**src/rtl/conv_layer_scheduler.sv**
```systemverilog
// rtl/conv_layer_scheduler.sv - per-pixel, per-kernel sequencer for a convolution frame
module conv_layer_scheduler #(
  parameter int IMG_W       = 64,
  parameter int IMG_H       = 64,
  parameter int NUM_LAYERS  = 5,
  parameter int NUM_KERNELS = 64
) (
  input  logic       clk,
  input  logic       rst_n,
  input  logic       start,
  input  logic       abort,
  output logic       busy,
  output logic       done,
  output logic       patch_req,
  output logic [7:0] patch_x,
  output logic [7:0] patch_y,
  input  logic       patch_ack,
  output logic       eng_start,
  output logic [2:0] eng_layer,
  output logic [5:0] eng_kernel,
  input  logic       eng_done,
  output logic       wr_valid,
  input  logic       wr_ready,
  output logic [7:0] wr_x,
  output logic [7:0] wr_y,
  output logic [2:0] wr_layer,
  output logic [5:0] wr_kernel
);

  typedef enum logic [2:0] {
    IDLE    = 3'd0,
    FETCH   = 3'd1,
    RUN     = 3'd2,
    WAIT    = 3'd3,
    WRITE   = 3'd4,
    ADVANCE = 3'd5
  } state_t;

  localparam logic [7:0] X_LAST = 8'(IMG_W - 1);
  localparam logic [7:0] Y_LAST = 8'(IMG_H - 1);
  localparam logic [2:0] L_LAST = 3'(NUM_LAYERS - 1);
  localparam logic [5:0] K_LAST = 6'(NUM_KERNELS - 1);

  state_t     state_q, state_d;
  logic [7:0] x_q, x_d;
  logic [7:0] y_q, y_d;
  logic [2:0] layer_q, layer_d;
  logic [5:0] kernel_q, kernel_d;
  logic       busy_q, busy_d;
  logic       done_q, done_d;
  logic       patch_req_q, patch_req_d;
  logic       eng_start_q, eng_start_d;
  logic       wr_valid_q, wr_valid_d;

  // Next state, loop counters and the registered strobes that follow the next state.
  always_comb begin
    state_d  = state_q;
    x_d      = x_q;
    y_d      = y_q;
    layer_d  = layer_q;
    kernel_d = kernel_q;
    done_d   = 1'b0;

    case (state_q)
      IDLE: begin
        if (start) begin
          state_d  = FETCH;
          x_d      = 8'd0;
          y_d      = 8'd0;
          layer_d  = 3'd0;
          kernel_d = 6'd0;
        end
      end
      FETCH: begin
        if (patch_ack) state_d = RUN;
      end
      RUN: begin
        state_d = WAIT;
      end
      WAIT: begin
        if (eng_done) state_d = WRITE;
      end
      WRITE: begin
        if (wr_ready) state_d = ADVANCE;
      end
      ADVANCE: begin
        if (kernel_q != K_LAST) begin
          // Same pixel, next kernel: the loaded patch is reused.
          kernel_d = kernel_q + 6'd1;
          state_d  = RUN;
        end else begin
          kernel_d = 6'd0;
          state_d  = FETCH;
          if (x_q != X_LAST) begin
            x_d = x_q + 8'd1;
          end else begin
            x_d = 8'd0;
            if (y_q != Y_LAST) begin
              y_d = y_q + 8'd1;
            end else begin
              y_d = 8'd0;
              if (layer_q != L_LAST) begin
                layer_d = layer_q + 3'd1;
              end else begin
                layer_d = 3'd0;
                state_d = IDLE;
                done_d  = 1'b1;
              end
            end
          end
        end
      end
      default: begin
        state_d = IDLE;
      end
    endcase

    // Abort outranks every other input, including a start seen in IDLE.
    if (abort) begin
      state_d  = IDLE;
      done_d   = 1'b0;
      x_d      = 8'd0;
      y_d      = 8'd0;
      layer_d  = 3'd0;
      kernel_d = 6'd0;
    end

    busy_d      = (state_d != IDLE);
    patch_req_d = (state_d == FETCH);
    eng_start_d = (state_d == RUN);
    wr_valid_d  = (state_d == WRITE);
  end

  // State, counters and output strobes; reset drops everything to an idle, zeroed frame.
  always_ff @(posedge clk or negedge rst_n) begin
    if (!rst_n) begin
      state_q     <= IDLE;
      x_q         <= 8'd0;
      y_q         <= 8'd0;
      layer_q     <= 3'd0;
      kernel_q    <= 6'd0;
      busy_q      <= 1'b0;
      done_q      <= 1'b0;
      patch_req_q <= 1'b0;
      eng_start_q <= 1'b0;
      wr_valid_q  <= 1'b0;
    end else begin
      state_q     <= state_d;
      x_q         <= x_d;
      y_q         <= y_d;
      layer_q     <= layer_d;
      kernel_q    <= kernel_d;
      busy_q      <= busy_d;
      done_q      <= done_d;
      patch_req_q <= patch_req_d;
      eng_start_q <= eng_start_d;
      wr_valid_q  <= wr_valid_d;
    end
  end

  assign busy       = busy_q;
  assign done       = done_q;
  assign patch_req  = patch_req_q;
  assign patch_x    = x_q;
  assign patch_y    = y_q;
  assign eng_start  = eng_start_q;
  assign eng_layer  = layer_q;
  assign eng_kernel = kernel_q;
  assign wr_valid   = wr_valid_q;
  assign wr_x       = x_q;
  assign wr_y       = y_q;
  assign wr_layer   = layer_q;
  assign wr_kernel  = kernel_q;

endmodule

```
**config.mk**
```make
export PLATFORM = asap7
export DESIGN_NAME = conv_layer_scheduler
export DESIGN_NICKNAME = d
export VERILOG_FILES = /design/src/rtl/conv_layer_scheduler.sv
export SDC_FILE = /design/constraint.sdc
export NUM_CORES = 1
export LEC_CHECK = 0
export BUFFER_PORTS_ARGS = -buffer_cell BUFx4_ASAP7_75t_R
export CAP_MARGIN = 10
export CORE_MARGIN = 1.2
export CORE_UTILIZATION = 47
export CORNER = BC
export DETAILED_ROUTE_END_ITERATION = 8
export PLACE_DENSITY_LB_ADDON = 0.3
export SLEW_MARGIN = 25
export SYNTH_ARGS = -nofsm -noshare
export SYNTH_HDL_FRONTEND = slang
export SYNTH_SLANG_ARGS = --single-unit
```
**constraint.sdc**
```tcl
# times in ps, capacitances in fF
create_clock -name clk -period 200 [get_ports clk]
set_clock_uncertainty 5 [all_clocks]
set_input_delay 20 -clock clk [delete_from_list [all_inputs] [get_ports clk]]
set_output_delay 20 -clock clk [all_outputs]
set_load 5 [all_outputs]
```
==> results of run 1 <==
[worst max-delay path by stage]
stage | cells after the start | slack, ps | startpoint | to
2_1_floorplan | 6 | -11 | eng_kernel[2] | patch_y[2]
3_3_place_gp | 5 | 0.3 | eng_kernel[3] | patch_y[2]
3_5_place_dp | 7 | -0.4 | state_q[0] | eng_layer[0]
4_1_cts | 6 | -2 | state_q[2] | patch_y[3]
5_1_grt | 7 | -8 | state_q[2] | eng_layer[0]
6_report | 7 | -3 | state_q[2] | eng_layer[0]
[layer usage]
layer  vias up  global-route usage
M4          35             0.02796
M3         152              0.1515
M2        1370              0.1560
M1         973                   -
M7           -                   0
M6           0                   0
M5           0             0.02711
[registers in the layout (all words and copies together) (netlist names)]
register / cells
wr_valid: 1
eng_start: 1
eng_layer: 3
patch_req: 1
busy: 1
eng_kernel: 6
patch_y: 8
done: 1
state_q: 3
patch_x: 8
[through the flow]
step	worst slack (ps)	utilization	setup TNS [ps]	area [um2]	hold slack [ps]
floorplan	-10.79	-	-53.60	32.83	-1.904
global placement	0.2604	0.6474	0	41.06	26.86
detailed placement	-0.4365	0.6474	-0.5766	41.06	26.89
CTS	-1.703	0.6690	-3.233	42.43	1.555
global route	-7.621	0.6772	-29.32	42.95	0.5322
finish	-2.890	0.6772	-2.890	42.95	1.746
[tightest hold or removal path, stage by stage]
cell,delay [ps]
BUFx4_ASAP7_75t_R,15
NAND2x1_ASAP7_75t_R,10
AND4x1_ASAP7_75t_R,14
[kinds of logic after synthesis]
| kind of cell | Yosys count | share of synthesized area |
|---|---|---|
| flops | 33 | 0.3987 |
| other cells | 1 | 0.001394 |
| simple gates | 70 | 0.2165 |
| buf+inv | 74 | 0.1399 |
| xor+xnor | 3 | 0.01533 |
| compound gates | 58 | 0.2282 |
[cell usage in the layout (no fill, tap or decap), types with 2 or more instances in the layout]
| cell | synthesis | final |
|---|---|---|
| BUFx2_ASAP7_75t_R | 29 | 7 |
| BUFx4_ASAP7_75t_R | 0 | 61 |
| OA21x2_ASAP7_75t_R | 8 | 8 |
| OR4x2_ASAP7_75t_R | 4 | 4 |
| BUFx6f_ASAP7_75t_R | 0 | 2 |
| AND4x2_ASAP7_75t_R | 1 | 2 |
| OR5x1_ASAP7_75t_R | 2 | 2 |
| AND2x2_ASAP7_75t_R | 10 | 10 |
| XNOR2x2_ASAP7_75t_R | 3 | 3 |
| OA211x2_ASAP7_75t_R | 4 | 4 |
| OAI22x1_ASAP7_75t_R | 3 | 3 |
| TIEHIx1_ASAP7_75t_R | 1 | 33 |
| OAI21x1_ASAP7_75t_R | 16 | 16 |
| AO221x1_ASAP7_75t_R | 4 | 4 |
| DFFASRHQNx1_ASAP7_75t_R | 33 | 33 |
| NOR2x1_ASAP7_75t_R | 5 | 4 |
| AO211x2_ASAP7_75t_R | 2 | 2 |
| AO31x2_ASAP7_75t_R | 2 | 2 |
| AO22x2_ASAP7_75t_R | 2 | 2 |
| NAND2x1_ASAP7_75t_R | 7 | 5 |
| INVx1_ASAP7_75t_R | 40 | 40 |
| OR2x2_ASAP7_75t_R | 5 | 4 |
| BUFx8_ASAP7_75t_R | 0 | 2 |
| AND4x1_ASAP7_75t_R | 5 | 4 |
| NOR3x1_ASAP7_75t_R | 2 | 2 |
| NAND2x2_ASAP7_75t_R | 0 | 2 |
| AOI21x1_ASAP7_75t_R | 2 | 2 |
| OR4x1_ASAP7_75t_R | 4 | 4 |
| AO21x1_ASAP7_75t_R | 11 | 11 |
| AND3x1_ASAP7_75t_R | 8 | 8 |
| AND5x1_ASAP7_75t_R | 2 | 2 |
| AO32x1_ASAP7_75t_R | 2 | 2 |
| OR3x1_ASAP7_75t_R | 12 | 12 |
| BUFx3_ASAP7_75t_R | 2 | 37 |
[report_power, final]
group          total [mW]  leakage (nW)  internal [mW]  switching [mW]
Combinational       0.112          22.6         0.0483          0.0639
Clock               0.199         0.750          0.112          0.0867
Sequential          0.154          3.33          0.150         0.00359
Total               0.464          26.7          0.310           0.154
[cell type report]
type                       instances  area, um2
sequential                        33      12.51
clock buffer                       8     0.9477
tap                               58      1.691
inverter                          40      1.750
fill                             361      20.47
timing repair buffer             102      9.900
tie                               33      1.443
multi-input combinational        131      14.71
[what timing repair did]
item                                   4_1_cts  5_1_grt
pin swaps                                    2        6
setup endpoints to repair                   10       11
gates cloned                                 0        0
hold buffers                                 2        0
gates resized for setup                      2        3
endpoints found under the hold margin       33        0
setup buffers                                2        4
==> summary.md, run 1 <==
| Metric | Value |
|---|---|
| Status | complete, but fails checks |
| Failing checks | setup timing |
| Pleak | 26.68 nW |
| Core area | 63.42 um2 |
| Data required time at the worst endpoint | 220 ps |
| First-pass GRT wire length | 1.083 mm |
| Highest Clock Rate | 4929 MHz |
| Overall power after layout | 0.4645 mW |
| Die extent in x | 10.57 um |
| Hold WC Path Type | primary input to register |
| Type of element capturing the critical path | register |
| NumNets Final | 353 |
| Measured slew at the worst slew-check pin | 106.2 ps |
| Share of the synthesized area in the top cell type | 0.3987 |
| Clock tree from TritonCTS | done |
| Top_reg_cell synth | DFFASRHQNx1_ASAP7_75t_R |
| Top Metal Used | M5 |
| Cell with the most instances after synthesis | INVx1_ASAP7_75t_R |
| CTS buffer count | 5 |
| Clock-pin transition on the worst setup and hold timing paths | 23 ps |
| Wl on M2 | 235 um |
| Launch instance of the worst min-delay path | wr_ready |
| Distinct cell type count after synthesis | 36 |
| Number of flip-flops and latches in the synthesized netlist | 33 |
| CTS H-tree depth | 2 |
| Clock latency at the later pin of the worst-skew pair | 39 ps |
| Share of final-layout standard cells stronger than drive strength 1 | 0.4553 |
| Area growth, synth to finish | 36.90% |
| Vertical die dimension | 10.57 um |
| Number of routed nets with antenna violations | 0 |
| Fin. max-slew vios | 0 |
| Cell taking the most area after synthesis | DFFASRHQNx1_ASAP7_75t_R |
| Total I/O pin count | 62 |
| Number of cells on the worst reg-to-reg path | 7 |
| Family of cells with the greatest summed delay on the critical path | simple AND/OR/NAND/NOR gates |
| Number of max-capacitance violations reported | 0 |
| Die area | 111.7 um2 |
| Placed cells | 389 |
| Leading cell types by total area after synthesis | DFFASRHQNx1_ASAP7_75t_R (40%), BUFx2_ASAP7_75t_R (6.7%), OAI21x1_ASAP7_75t_R (5.9%), INVx1_ASAP7_75t_R (5.6%), OR3x1_ASAP7_75t_R (3.3%) |
| Initial Util | 0.4947 |
| DR pass1 iterations | 3 |
| Post-detailed-placement half-perimeter wirelength | 525.1 um |
| Count of mapped cells out of synthesis | 239 |
| Worst Hold Path Cells | 3 |
| Maximum VDD drop | 0.003316 V |
| Global placement routability congestion | 0.5667 |
| Worst-case setup margin in the final layout | -2.890 ps |
| Slew HR | 0.6680 |
| Wire length per cell after detailed routing | 1.630 um |
| Post-Layout Cell Count | 405 |
| Drt total wl | 660 um |
| Final number of setup-violating endpoints | 1 |
| Number of global-route vias before repair | 2,450 |
| Final-report hold violation count | 0 |
| Setup Crit Path Kind | register to register |
| Leftover overflow at the end of global routing | 0 |
| DRC violation total after the first TritonRoute iteration | 69 |
| Arr. time, crit path | 223 ps |
| Crit-path cells | BUFx3 > AND3x1 > OAI21x1 > BUFx3 > AO22x2 > OR4x2 > OAI21x1 |
| Post-route clock period utilization | 1.014 |
| Worst flop-to-flop path startpoint | state_q[2] |
| CP max FO | 6 |
| GRT Total Usage | 0.07446 |
| Drt drc | 0 |
| Shortest period the worst path allows | 202.9 ps |
| Register-to-Register Setup Slack | -3 ps |
| Antenna Diode Count | 0 |
| Number of core rows | 29 |
| Reg-to-reg critical path endpoint | eng_layer[0] |
| Clock Sink Count | 33 |
| Cell Pwr Density | 10,810 mW/mm2 |
| Post-Synthesis Cell Area | 31.38 um2 |
| Yosys warnings | 1 |
| Maximum clock insertion buffer count | 2 |
| Portion of the post-synthesis area used by sequential elements | 0.3987 |
| Average cell area after synthesis | 0.1313 um2 |
| RSZ-0062 raised after global routing | yes |
| Ranking of synthesized cells by instance count | INVx1_ASAP7_75t_R (40), DFFASRHQNx1_ASAP7_75t_R (33), BUFx2_ASAP7_75t_R (29), OAI21x1_ASAP7_75t_R (16), OR3x1_ASAP7_75t_R (12) |
| Vias | 2,530 |
| M3 wire length | 325 um |
| Maximum single-stage delay on the critical path | 46 ps |
| Slowest CP cell | DFFASRHQNx1_ASAP7_75t_R |
| Cell at the root of the clock tree | BUFx2_ASAP7_75t_R |
| Fraction of registers with async set or reset after synthesis | 1.000 |
| Pin count of the biggest net entering global routing | 34 |
| Post-DR vias/cell | 6.247 |
| Port-buffer cells | 61 |
| CP Launch Type | register |
| Hold Crit Endpoint | wr_valid |
| Detailed-routed wire length on M4 | 69 um |
| Crit path buf inv count | 2 |
No activity file was read; power rests on OpenSTA's default activity.
==> run 2, diff against run 1 <==
- CORE_ASPECT_RATIO: default -> 1.5
- CTS_CLUSTER_DIAMETER: default -> 40
==> run 2 against run 1 <==
Against the previous run:
- the flow still finishes with violations (setup timing)
- final area is 1.1% higher
- combinational power up 4%
- core utilization is 0.058 points higher
- fmax grew 0.75%
- power decreased by 10%
- sequential share of layout area shrank 0.30 points
- setup slack improved by 1.5 ps
- cell count is 4.4% higher
- die area increased by 0.73%
- count of clock-buffer cells in the layout down 1
- largest power group is now sequential cells
==> summary.md, run 2 (same netlist as run 1, synthesis figures left out) <==
| Metric | Value |
|---|---|
| Hold WC Path Type | primary input to register |
| Cell Pwr Density | 9631 mW/mm2 |
| DR pass1 iterations | 4 |
| Number of max-capacitance violations reported | 0 |
| Arr. time, crit path | 221 ps |
| Data required time at the worst endpoint | 220 ps |
| Die extent in x | 9.071 um |
| Commonest non-fill, non-tap cell in the layout | BUFx4_ASAP7_75t_R |
| DRC violation total after the first TritonRoute iteration | 52 |
| Highest Clock Rate | 4966 MHz |
| Leftover overflow at the end of global routing | 0 |
| Die area | 112.5 um2 |
| RSZ-0062 raised after global routing | yes |
| Total I/O pin count | 62 |
| Top Metal Used | M5 |
| Placed cells | 405 |
| Post-DR vias/cell | 5.972 |
| Final-report hold violation count | 0 |
| GRT Total Usage | 0.07712 |
| Slew HR | 0.8211 |
| First-pass GRT wire length | 1.096 mm |
| Area growth, synth to finish | 38.34% |
| Number of routed nets with antenna violations | 0 |
| Post-Layout Cell Count | 423 |
| Drt drc | 0 |
| Fin. max-slew vios | 0 |
| Post-layout instance area | 43.40 um2 |
| Port-buffer cells | 61 |
| Wl on M2 | 213 um |
| Post-route clock period utilization | 1.007 |
| Total cell area at the placement stage | 41.70 um2 |
| Share of final-layout standard cells stronger than drive strength 1 | 0.4615 |
| Drt total wl | 684 um |
| Final number of setup-violating endpoints | 1 |
| Pin count of the biggest net entering global routing | 18 |
| Maximum VDD drop | 0.004432 V |
| Detailed-routed wire length on M4 | 69 um |
| Setup Crit Path Kind | register to register |
| Worst-case setup margin in the final layout | -1.385 ps |
| Core area | 64.04 um2 |
| CTS H-tree depth | 2 |
| Clock-pin transition on the worst setup and hold timing paths | 24 ps |
| Failing checks | setup timing |
| CTS buffer count | 5 |
| Share of the core filled with cells | 0.6778 |
| Commonest non-fill, non-tap cells in the layout | BUFx4_ASAP7_75t_R (61), INVx1_ASAP7_75t_R (40), BUFx3_ASAP7_75t_R (39), DFFASRHQNx1_ASAP7_75t_R (33), TIEHIx1_ASAP7_75t_R (33) |
| Sum of negative setup slack | -1.385 ps |
| Type of element capturing the critical path | register |
| Clock latency at the later pin of the worst-skew pair | 38 ps |
| Antenna Diode Count | 0 |
| Global placement routability congestion | 0.5076 |
| Measured slew at the worst slew-check pin | 57.23 ps |
| Initial Util | 0.4900 |
| Cell at the root of the clock tree | BUFx2_ASAP7_75t_R |
| CP Launch Type | register |
| Clock Sink Count | 33 |
| Number of core rows | 36 |
| Vias | 2,526 |
| Clock tree from TritonCTS | done |
| Vertical die dimension | 12.41 um |
| Post-detailed-placement half-perimeter wirelength | 555.1 um |
| Pleak | 26.95 nW |
| Wire length per cell after detailed routing | 1.617 um |
| CP max FO | 5 |
| Number of global-route vias before repair | 2,453 |
| NumNets Final | 357 |
| M3 wire length | 371 um |
| Shortest period the worst path allows | 201.4 ps |
| Status | complete, but fails checks |
| Maximum clock insertion buffer count | 2 |
| Overall power after layout | 0.4180 mW |
[run 2: worst paths after layout]
path                       startpoint         end  slack [ps]  cells after the start
max                        state_q[2]  patch_x[3]          -1                      7
min reg2reg                patch_y[7]  patch_y[7]          38                      1
max in group asynchronous       rst_n  patch_y[0]         140                      4
max reg2reg                state_q[2]  patch_x[3]          -1                      7
min in group asynchronous       rst_n  patch_x[0]           3                      3
min                          wr_ready    wr_valid           2                      3
[run 2: power by group]
group          total (mW)  leakage [nW]  switching, mW  internal, mW
Sequential          0.153          3.33        0.00323         0.150
Clock               0.149         0.462         0.0838        0.0650
Combinational       0.116          23.2         0.0651        0.0508
Total               0.418          27.0          0.152         0.266
[run 2: routing by layer]
layer / GRT usage / up-vias
M7: 0 / -
M6: 0 / 0
M5: 0.02443 / 0
M4: 0.02483 / 36
M3: 0.1769 / 155
M2: 0.1458 / 1354
M1: - / 981
[run 2: per-stage QoR]
step / hold WS (ps) / setup WS [ps]
global route: 1.055 / -4.029
global placement: 27.09 / 2.222
detailed placement: 27.01 / -0.4793
CTS: 1.777 / 0.5135
floorplan: -1.904 / -10.79
finish: 2.116 / -1.385
[run 2: repair_timing]
item,in CTS,in global routing
hold buffers,3,0
setup buffers,4,3
resized for setup,4,1
hold endpoints to repair,33,0
pin swaps,3,1
setup endpoints to repair,5,6
[run 2: final cells by class]
cell class / instances / area, um2
Fill cell: 336 / 20.63
Tie cell: 33 / 1.443
Multi-Input combinational cell: 131 / 14.62
Tap cell: 72 / 2.100
Timing Repair Buffer: 106 / 10.29
Clock buffer: 7 / 0.6124
Inverter: 40 / 1.750
Sequential cell: 33 / 12.51
Clock inverter: 1 / 0.07290
[run 2: worst max-delay path: stages, from the launching register on]
cell and delay, ps:
DFFASRHQNx1_ASAP7_75t_R 47, BUFx3_ASAP7_75t_R 19, AND3x1_ASAP7_75t_R 20, OAI21x1_ASAP7_75t_R 13, BUFx6f_ASAP7_75t_R 17, AO221x2_ASAP7_75t_R 29, XNOR2x2_ASAP7_75t_R 23, AND2x2_ASAP7_75t_R 14
==> run 3, diff against run 2 <==
- CELL_PAD_IN_SITES_DETAIL_PLACEMENT: default -> 0
- CELL_PAD_IN_SITES_GLOBAL_PLACEMENT: default -> 1
- CORE_UTILIZATION: 47 -> 38
==> run 3 against run 2 <==
Against the previous run:
- the flow now finishes without violations
- setup slack gained 3.8 ps
- flip-flop and latch count did not move
- via count down 1.1%
- wire length grew 0.58%
- power rose by 3.8%
- final area grew 0.23%
- sequential power hardly changed
- count of clock-buffer cells in the layout unchanged
- cell count up 0.95%
- largest power group is now the clock network
==> summary.md, run 3 (same netlist as run 1, synthesis figures left out) <==
| Metric | Value |
|---|---|
| Status | complete, no violations |
| Share of the core filled with cells | 0.5485 |
| Commonest non-fill, non-tap cells in the layout | BUFx4_ASAP7_75t_R (66), INVx1_ASAP7_75t_R (40), DFFASRHQNx1_ASAP7_75t_R (33), TIEHIx1_ASAP7_75t_R (33), BUFx3_ASAP7_75t_R (33) |
| Fin. max-slew vios | 0 |
| Setup Crit Path Kind | register to register |
| NumNets Final | 354 |
| Slowest CP cell | DFFASRHQNx1_ASAP7_75t_R |
| Maximum VDD drop | 0.003568 V |
| Final number of setup-violating endpoints | 0 |
| Hold WC Path Type | primary input to register |
| Vertical die dimension | 13.53 um |
| Cell at the root of the clock tree | BUFx4_ASAP7_75t_R |
| Arr. time, crit path | 220 ps |
| Die area | 132.8 um2 |
| Initial Util | 0.3956 |
| RSZ-0062 raised after global routing | yes |
| Slew HR | 0.7490 |
| Drt total wl | 688 um |
| Clock latency at the later pin of the worst-skew pair | 40 ps |
| First-pass GRT wire length | 1.078 mm |
| Leftover overflow at the end of global routing | 0 |
| Drt drc | 0 |
| Multi-input logic area | 14.61 um2 |
| CTS H-tree depth | 2 |
| GRT Total Usage | 0.06383 |
| Highest Clock Rate | 5062 MHz |
| Vias | 2,499 |
| Shortest period the worst path allows | 197.6 ps |
| Pleak | 26.83 nW |
| Total I/O pin count | 62 |
| Final-report hold violation count | 0 |
| Share of final-layout standard cells stronger than drive strength 1 | 0.4524 |
| CP max FO | 6 |
| Number of routed nets with antenna violations | 0 |
| Number of core rows | 40 |
| Core area | 79.32 um2 |
| Global placement routability congestion | 0.5254 |
| Clock Sink Count | 33 |
| Cell Pwr Density | 9972 mW/mm2 |
| Die extent in x | 9.819 um |
| Measured slew at the worst slew-check pin | 80.33 ps |
| Post-DR vias/cell | 5.852 |
| Sum of negative setup slack | 0 ps |
| CTS buffer count | 5 |
| Number of max-capacitance violations reported | 0 |
| Sequential cell area in the final layout | 12.51 um2 |
| Wire length per cell after detailed routing | 1.611 um |
| CP Launch Type | register |
| Crit-path cells | BUFx3 > AND3x1 > OAI21x1 > BUFx6f > AO221x1 > OAI21x1 > AND3x1 |
| DR pass1 iterations | 3 |
| Clock-pin transition on the worst setup and hold timing paths | 14 ps |
| DRC violation total after the first TritonRoute iteration | 46 |
| Number of filler instances in the final layout | 478 |
| Data required time at the worst endpoint | 222 ps |
| Post-route clock period utilization | 0.9878 |
| Clock tree from TritonCTS | done |
| Maximum clock insertion buffer count | 2 |
| Port-buffer cells | 61 |
| Setup Slack @ Placement | -2.286 ps |
| Worst-case setup margin in the final layout | 2.446 ps |
| Area growth, synth to finish | 38.66% |
| Commonest non-fill, non-tap cell in the layout | BUFx4_ASAP7_75t_R |
| Number of global-route vias before repair | 2,356 |
| Antenna Diode Count | 0 |
| Type of element capturing the critical path | register |
| Pin count of the biggest net entering global routing | 26 |
| Post-detailed-placement half-perimeter wirelength | 562.8 um |
| Maximum single-stage delay on the critical path | 43 ps |
[run 3: changes by cell type in the layout (fill, tap and decap cells not counted)]
cell | before | now
NOR2x2_ASAP7_75t_R | 1 | 0
BUFx2_ASAP7_75t_R | 9 | 5
NAND2x1_ASAP7_75t_R | 7 | 6
OR3x1_ASAP7_75t_R | 11 | 12
BUFx3_ASAP7_75t_R | 39 | 33
BUFx4f_ASAP7_75t_R | 0 | 1
BUFx4_ASAP7_75t_R | 61 | 66
INVx3_ASAP7_75t_R | 1 | 0
OR3x2_ASAP7_75t_R | 2 | 1
NAND2x2_ASAP7_75t_R | 0 | 1
NOR2x1_ASAP7_75t_R | 4 | 5
BUFx6f_ASAP7_75t_R | 3 | 4
[run 3: final timing paths]
path / startpoint / end / slack, ps / depth (start not counted)
worst max-delay path: state_q[2] / patch_x[2] / 2 / 7
worst min-delay path: wr_ready / wr_valid / 1 / 3
worst max register to register: state_q[2] / patch_x[2] / 2 / 7
worst min register to register: patch_y[7] / patch_y[7] / 38 / 1
max in group asynchronous: rst_n / state_q[0] / 127 / 5
min in group asynchronous: rst_n / eng_kernel[1] / 9 / 4
[run 3: metrics by stage]
step	power, mW	hold slack, ps	cells	cell area, um2
2_1_floorplan	0.2325	-1.904	271	32.83
3_3_place_gp	0.2658	27.23	413	41.99
3_5_place_dp	0.2662	27.29	413	41.99
4_1_cts	0.4353	0.9902	425	43.20
5_1_grt	0.4479	1.134	427	43.51
6_report	0.4338	1.319	427	43.51
[run 3: report_power, final]
| part | total [mW] | internal (mW) | switching, mW | leakage (nW) |
|---|---|---|---|---|
| Combinational | 0.112 | 0.0474 | 0.0643 | 22.9 |
| Sequential | 0.155 | 0.151 | 0.00345 | 3.33 |
| Clock | 0.168 | 0.0886 | 0.0790 | 0.576 |
[run 3: repair_timing]
item,4_1_cts,5_1_grt
hold buffers,4,0
endpoints found under the setup margin,8,8
gates resized for setup,2,3
setup buffers,1,2
pin swaps,2,5
hold endpoints to repair,33,0
[run 3: worst max-delay path, delay by kind of cell, from the launching register on]
family / cells / cell delay, ps
buffers and inverters: 2 / 39
AND/OR/NAND/NOR: 2 / 39
flip-flops: 1 / 43
AO/OA/AOI/OAI: 3 / 56
[run 3: layout make-up]
type | count | share of cell area
Multi-Input combinational cell | 131 | 0.3358
Sequential cell | 33 | 0.2875
Timing Repair Buffer | 103 | 0.2322
Tap cell | 80 | 0.05362
Inverter | 40 | 0.04021
Tie cell | 33 | 0.03318
Clock buffer | 7 | 0.01743
[run 3: routing by layer]
metal	wire (um)	GRT usage	vias to the layer above
M1	-	-	974
M2	232	0.1199	1342
M3	366	0.1445	141
M4	53	0.01902	42
M5	35	0.02540	0
M6	0	0	0
M7	0	0	-
